$ cat src/rtl/instruction_fetch.sv
// ----------------------------------------------------------------------------
// instruction_fetch
//
// Fetch-stage initiator for the instruction cache read port. Issues one-word
// reads, buffers the returned words with their PCs in a small in-order FIFO,
// and presents them to decode through a valid/ready handshake. A redirect
// flushes the in-flight read and the whole buffer and restarts fetching.
//
// Ports
//   clk, reset_n       clock, asynchronous active-low reset
//   imem_enable        read request to the instruction cache
//   imem_address       byte address of the request (always fetch_pc)
//   imem_data          word returned one cycle after the request
//   redirect_valid     flush and restart at redirect_pc (bits [1:0] ignored)
//   redirect_pc        new fetch address
//   out_valid          out_instruction / out_pc hold a valid entry
//   out_ready          decode accepts the current entry
//   out_instruction    fetched instruction word (head of buffer)
//   out_pc             byte address of out_instruction
// ----------------------------------------------------------------------------
module instruction_fetch #(
    parameter int                    DATA_WIDTH = 32,
    parameter int                    ADDR_WIDTH = 32,
    parameter logic [ADDR_WIDTH-1:0] RESET_PC   = '0,
    parameter int                    FIFO_DEPTH = 4
) (
    input  logic                  clk,
    input  logic                  reset_n,
    output logic                  imem_enable,
    output logic [ADDR_WIDTH-1:0] imem_address,
    input  logic [DATA_WIDTH-1:0] imem_data,
    input  logic                  redirect_valid,
    input  logic [ADDR_WIDTH-1:0] redirect_pc,
    output logic                  out_valid,
    input  logic                  out_ready,
    output logic [DATA_WIDTH-1:0] out_instruction,
    output logic [ADDR_WIDTH-1:0] out_pc
);

    localparam int PTR_W = $clog2(FIFO_DEPTH);
    localparam int CNT_W = PTR_W + 1;
    localparam logic [CNT_W-1:0] DEPTH_C = CNT_W'(FIFO_DEPTH);
    localparam logic [PTR_W-1:0] PTR_ONE = PTR_W'(1);
    localparam logic [CNT_W-1:0] CNT_ONE = CNT_W'(1);

    typedef struct packed {
        logic [DATA_WIDTH-1:0] instr;
        logic [ADDR_WIDTH-1:0] pc;
    } entry_t;

    // State
    logic [ADDR_WIDTH-1:0]        fetch_pc_q,   fetch_pc_d;
    logic                         pending_q,    pending_d;
    logic [ADDR_WIDTH-1:0]        pending_pc_q, pending_pc_d;
    entry_t [FIFO_DEPTH-1:0]      fifo_q,       fifo_d;
    logic [PTR_W-1:0]             head_q,       head_d;
    logic [PTR_W-1:0]             tail_q,       tail_d;
    logic [CNT_W-1:0]             count_q,      count_d;

    // Per-cycle events
    logic                         issue;
    logic                         push;
    logic                         pop;
    logic [CNT_W-1:0]             occupancy;

    // Slots already spoken for: buffered entries plus the word still coming
    // back from the cache. Issuing only while this is below the depth
    // guarantees every returned word has a slot, and keeps out_ready off the
    // memory-port path.
    always_comb begin
        occupancy = count_q + {{(CNT_W-1){1'b0}}, pending_q};
        // reset_n gating forces the request low for the whole reset window,
        // including a reset asserted between clock edges.
        issue     = reset_n && !redirect_valid && (occupancy < DEPTH_C);
        push      = pending_q && !redirect_valid;
        pop       = out_valid && out_ready;
    end

    assign imem_enable     = issue;
    assign imem_address    = fetch_pc_q;
    assign out_valid       = (count_q != '0) && !redirect_valid;
    assign out_instruction = fifo_q[head_q].instr;
    assign out_pc          = fifo_q[head_q].pc;

    always_comb begin
        fetch_pc_d   = fetch_pc_q;
        pending_d    = issue;
        pending_pc_d = pending_pc_q;
        fifo_d       = fifo_q;
        head_d       = head_q;
        tail_d       = tail_q;
        count_d      = count_q;

        if (redirect_valid) begin
            // Drop everything, including the word returning this cycle.
            fetch_pc_d = {redirect_pc[ADDR_WIDTH-1:2], 2'b00};
            pending_d  = 1'b0;
            head_d     = '0;
            tail_d     = '0;
            count_d    = '0;
        end else begin
            if (issue) begin
                fetch_pc_d   = fetch_pc_q + ADDR_WIDTH'(4);
                pending_pc_d = fetch_pc_q;
            end
            if (push) begin
                fifo_d[tail_q] = '{instr: imem_data, pc: pending_pc_q};
                tail_d         = tail_q + PTR_ONE;
            end
            if (pop) begin
                head_d = head_q + PTR_ONE;
            end
            case ({push, pop})
                2'b10:   count_d = count_q + CNT_ONE;
                2'b01:   count_d = count_q - CNT_ONE;
                default: count_d = count_q;
            endcase
        end
    end

    always_ff @(posedge clk or negedge reset_n) begin
        if (!reset_n) begin
            fetch_pc_q   <= RESET_PC;
            pending_q    <= 1'b0;
            pending_pc_q <= '0;
            fifo_q       <= '0;
            head_q       <= '0;
            tail_q       <= '0;
            count_q      <= '0;
        end else begin
            fetch_pc_q   <= fetch_pc_d;
            pending_q    <= pending_d;
            pending_pc_q <= pending_pc_d;
            fifo_q       <= fifo_d;
            head_q       <= head_d;
            tail_q       <= tail_d;
            count_q      <= count_d;
        end
    end

endmodule

$ cat config.mk
export PLATFORM = ihp-sg13g2
export DESIGN_NAME = instruction_fetch
export DESIGN_NICKNAME = d
export VERILOG_FILES = /design/src/rtl/instruction_fetch.sv
export SDC_FILE = /design/constraint.sdc
export NUM_CORES = 1
export LEC_CHECK = 0
export ABC_AREA = 1
export BUFFER_PORTS_ARGS = -buffer_cell sg13g2_buf_4
export CORE_MARGIN = 17
export CORE_UTILIZATION = 35
export CTS_BUF_LIST = sg13g2_buf_8
export CTS_CLUSTER_DIAMETER = 60
export DETAILED_ROUTE_END_ITERATION = 10
export GPL_TIMING_DRIVEN = 0
export PLACE_DENSITY = 0.56
export SLEW_MARGIN = 5
export SYNTH_ARGS = -nofsm -noshare
export SYNTH_HDL_FRONTEND = slang
export SYNTH_SLANG_ARGS = --single-unit
$ cat constraint.sdc
create_clock -name clk -period 3.2 [get_ports clk]
set_clock_uncertainty 0.1 [all_clocks]
set_input_delay 0.64 -clock clk [delete_from_list [all_inputs] [get_ports clk]]
set_output_delay 0.64 -clock clk [all_outputs]
set_load 0.01 [all_outputs]
==> results.txt <==
The mean instance size in the synthesized netlist was 16.3 µm²; the share of Yosys cell area claimed by the top area cell type was 59.9%. Dividing the detail-routed wire length by the instance count gives 33.2 µm. Critical path startpoint category: an input port. Before antenna repair, the detailed router went through 5 iterations. The number of antenna diodes in the final layout is 0. HPWL after detailed placement: 50000 µm.

The net count of the finished layout is 2040. The core box area is 0.0728 mm², and the critical path required time is 2.46 ns. The share of the clock period used by the worst path after layout was 92.8%; the buffers plus inverters on the worst setup path was 11. Minimum setup slack after placement: -0.341 ns. Actual transition at the worst max-transition pin: 0.275 ns. The path class of the tightest hold or removal check is flip-flop to flip-flop. The synthesized netlist contains 27 unique library cells. The synthesized design spends more area on one cell type than any other, namely dfrbpq_1. Leaving out fill and tap cells, the most frequent cell in the layout is nand2_1. After the first detailed-routing iteration, the DRC count stood at 585. The logs give 0.188 ns for the final worst hold slack and 0 for the number of endpoints failing setup at the final stage.

The detail-routed via count per cell came out at 6.33. The cell with the largest stage delay on the worst path is buf_2. Counting along the longest clock path gives a buffer depth of 3.

The final global-route overflow total came out at 0. The cell chosen for the clock root was buf_8. For this design the total switching power over the nets is 2.92 mW.

At the end of the flow the core is filled with cells to 42.6%. On the worst path, the slowest cell contributes a delay of 0.18 ns. The logs give 0 for the number of hold violations in the final report and 3 for the number of H-tree branching levels. The worst pin sits at a relative slew slack of 89.0%. The critical path's most frequent cell is buf_1. The number of well-tap cells placed was 0.

The largest net degree at the start of global routing came out at 9. The placement row count is 71, and the fraction of the yosys area taken by sequential cells is 59.9%. The total of warnings raised by yosys was 1. After filler insertion, the fill cell instance count of the layout stands at 4524. The total global routing track utilization came out at 8.99%.

Total length of routed wires: 66000 µm. Sequential fraction of design power: 58.0%. The count of unresolved DRC violations after routing came out at 0. The later pin in the worst-skew pair is clocked with a latency of 0.29 ns. The die covers 0.0935 mm².

CTS saw 316 sinks. Ranked by total cell area, the synthesized netlist is headed by dfrbpq_1 (60%), nand2_1 (12%), o21ai_1 (10%). Of all nets on the critical path, the largest fanout is 8. The fraction of layout cells with a size suffix above 1 was 12.5%. The worst setup path is of the input port to output port kind. The power density of the placed cells was 390 mW/mm².

For the initial core utilization, the log shows 35.5%. The clock-pin slew on the worst setup and hold paths works out to 0.03 ns. Subtracting the final worst setup slack from the clock period gives 2.97 ns. The number of vias after detailed routing is 12600. TritonCTS built the clock tree. The critical path goes through buf_4 -> buf_1 -> buf_2 -> inv_1 -> nor3_1 -> nand2_1 -> buf_2 -> buf_1 -> inv_1 -> buf_1 -> buf_2 -> buf_1 -> buf_4. Routability-driven placement finished with a final weighted congestion of 0.524. The tools report the kind of end point of the critical path as an output port. Net switching is 24.2% of the power. The flow ran to the end, and the final reports show no timing, DRC or antenna violations. After synthesis the cells add up to 0.0259 mm².

The total power consumption of the routed design was 12.1 mW. The arrival time of data at the critical path endpoint came out at 2.23 ns. For this design, the CTS-stage hold fixing added 0 buffers. Family of cells with the greatest summed delay on the critical path: buffers and inverters. Counting the buffers created by CTS gives 54. Port buffering added 158 buffers.

The number of antenna violations at the first check in global routing came out at 0. IR analysis of the VDD net gives a maximum drop of 8050 µV. The top cell types in the final layout, fill and taps aside, are nand2_1 (440), dfrbpq_1 (316), o21ai_1 (295). The area overhead of the layout relative to synthesis was 19.8%. The run gives 21.2% as the combinational fraction of design power. In this run the remaining antenna-violating nets after routing total 0. The max-fanout violation count was 0; the design internal power was 9.17 mW. The static leakage power came out at 2770 nW. The share of total power dissipated in the clock network is 20.7%. Global-route wire length before repair: 97400 µm. For the number of top-level pins, the log shows 166. The count of state elements after synthesis was 316; the number of maximum-capacitance violations was 0. After technology mapping, the gate count stands at 1583.

The via count of the first global-routing pass is 13300. Derived from the worst setup path, the maximum achievable clock frequency is 337 MHz. Measured along the y axis, the die boundary spans 306 µm. Measured along the x axis, the die boundary spans 306 µm.

Once routing completed, OpenROAD measured the worst setup slack at 0.231 ns. The run gives 0 as the count of final max-slew check failures.
layer usage:
layer,vias up,GRT usage (%),routed length [µm]
Metal5,-,0,47
Metal4,6,0.472,2210
Metal3,229,15.1,30900
Metal2,6006,20.9,32800
Metal1,6355,-,-
power groups by stage:
| stage | Clock [mW] | Sequential (mW) | Combinational [mW] |
|---|---|---|---|
| final | 2.51 | 7.02 | 2.56 |
| after global routing | 2.68 | 7.09 | 2.85 |
| after CTS | 2.52 | 7.02 | 2.61 |
| after detailed placement | 0 | 7.06 | 2.60 |
| after global placement | 0 | 7.08 | 2.45 |
| after floorplan | 0 | 6.97 | 1.23 |
logic make-up after synthesis:
logic type                share of synthesized area (%)
DFF                                                59.9
and+or+nand+nor                                    14.9
buffers and inverters                              5.64
other                                            0.0281
AOI/OAI and AO/OA                                  18.9
muxes                                            0.0702
xor gates and xnor gates                          0.505
area by class of cell:
class                      instances  area (µm²)  share of cell area (%)
tie                                4        29.0                  0.0937
clock buffer                      61        1440                    4.64
inverter                         103         570                    1.84
timing repair buffer             330        3560                    11.5
clock inverter                    12        99.8                   0.322
buffer                           120         891                    2.88
sequential                       316       15500                    50.0
multi-input combinational       1043        8910                    28.8
synth_stat cells:
library cell  count
a21oi_1         138
nor3_1            4
mux2_1            1
buf_2             2
and3_1            1
nor3_2            5
inv_1            99
nand3b_1          1
nand2_1         440
and2_1            3
nand3_1          24
nor2_1           19
nand4_1           5
xnor2_1           8
a22oi_1          88
buf_1           117
nor2b_2           1
xor2_1            1
nand2_2           3
tielo             1
nand2b_1          4
buf_8             1
inv_2             4
dfrbpq_1        316
o21ai_1         295
a21o_1            1
nor2b_1           1
repair_timing:
item                       CTS  global route
setup endpoints to repair    1            15
pin swaps                    0             4
setup buffers                0             7
gates resized for setup      1             2
gates cloned                 0             0
worst min-delay path: cells and delay by family (launching register included):
| kind | cells | cell delay, ns |
|---|---|---|
| flip-flops | 1 | 0.17 |
| AND/OR/NAND/NOR | 1 | 0.04 |
| AO/OA/AOI/OAI | 1 | 0.04 |
flip-flops by register name, summed over array words and instances (netlist names):
register      count
head_q            2
imem_address     30
count_q           3
tail_q            2
fifo_q          248
pending_pc_q     30
pending_q         1
metrics by stage:
stage          TNS [ns]  cell area, µm²  cells
2_1_floorplan         0           25900   1586
3_3_place_gp     -18.25           28200   1744
3_5_place_dp     -0.930           29400   1911
4_1_cts               0           30900   1982
5_1_grt        -0.00964           31000   1989
6_report              0           31000   1989
final timing paths:
kind | start | end | slack, ns | cells after the start
setup / recovery | reset_n | imem_enable | 0.23 | 13
min in group asynchronous | reset_n | imem_address[14] | 0.66 | 2
setup reg to reg | imem_address[3] | imem_address[29] | 0.28 | 18
max in group asynchronous | reset_n | fifo_q[152] | 1.25 | 7
hold / removal | fifo_q[60] | fifo_q[60] | 0.19 | 2
hold reg to reg | fifo_q[60] | fifo_q[60] | 0.19 | 2
No activity file was read; power rests on OpenSTA's default activity.
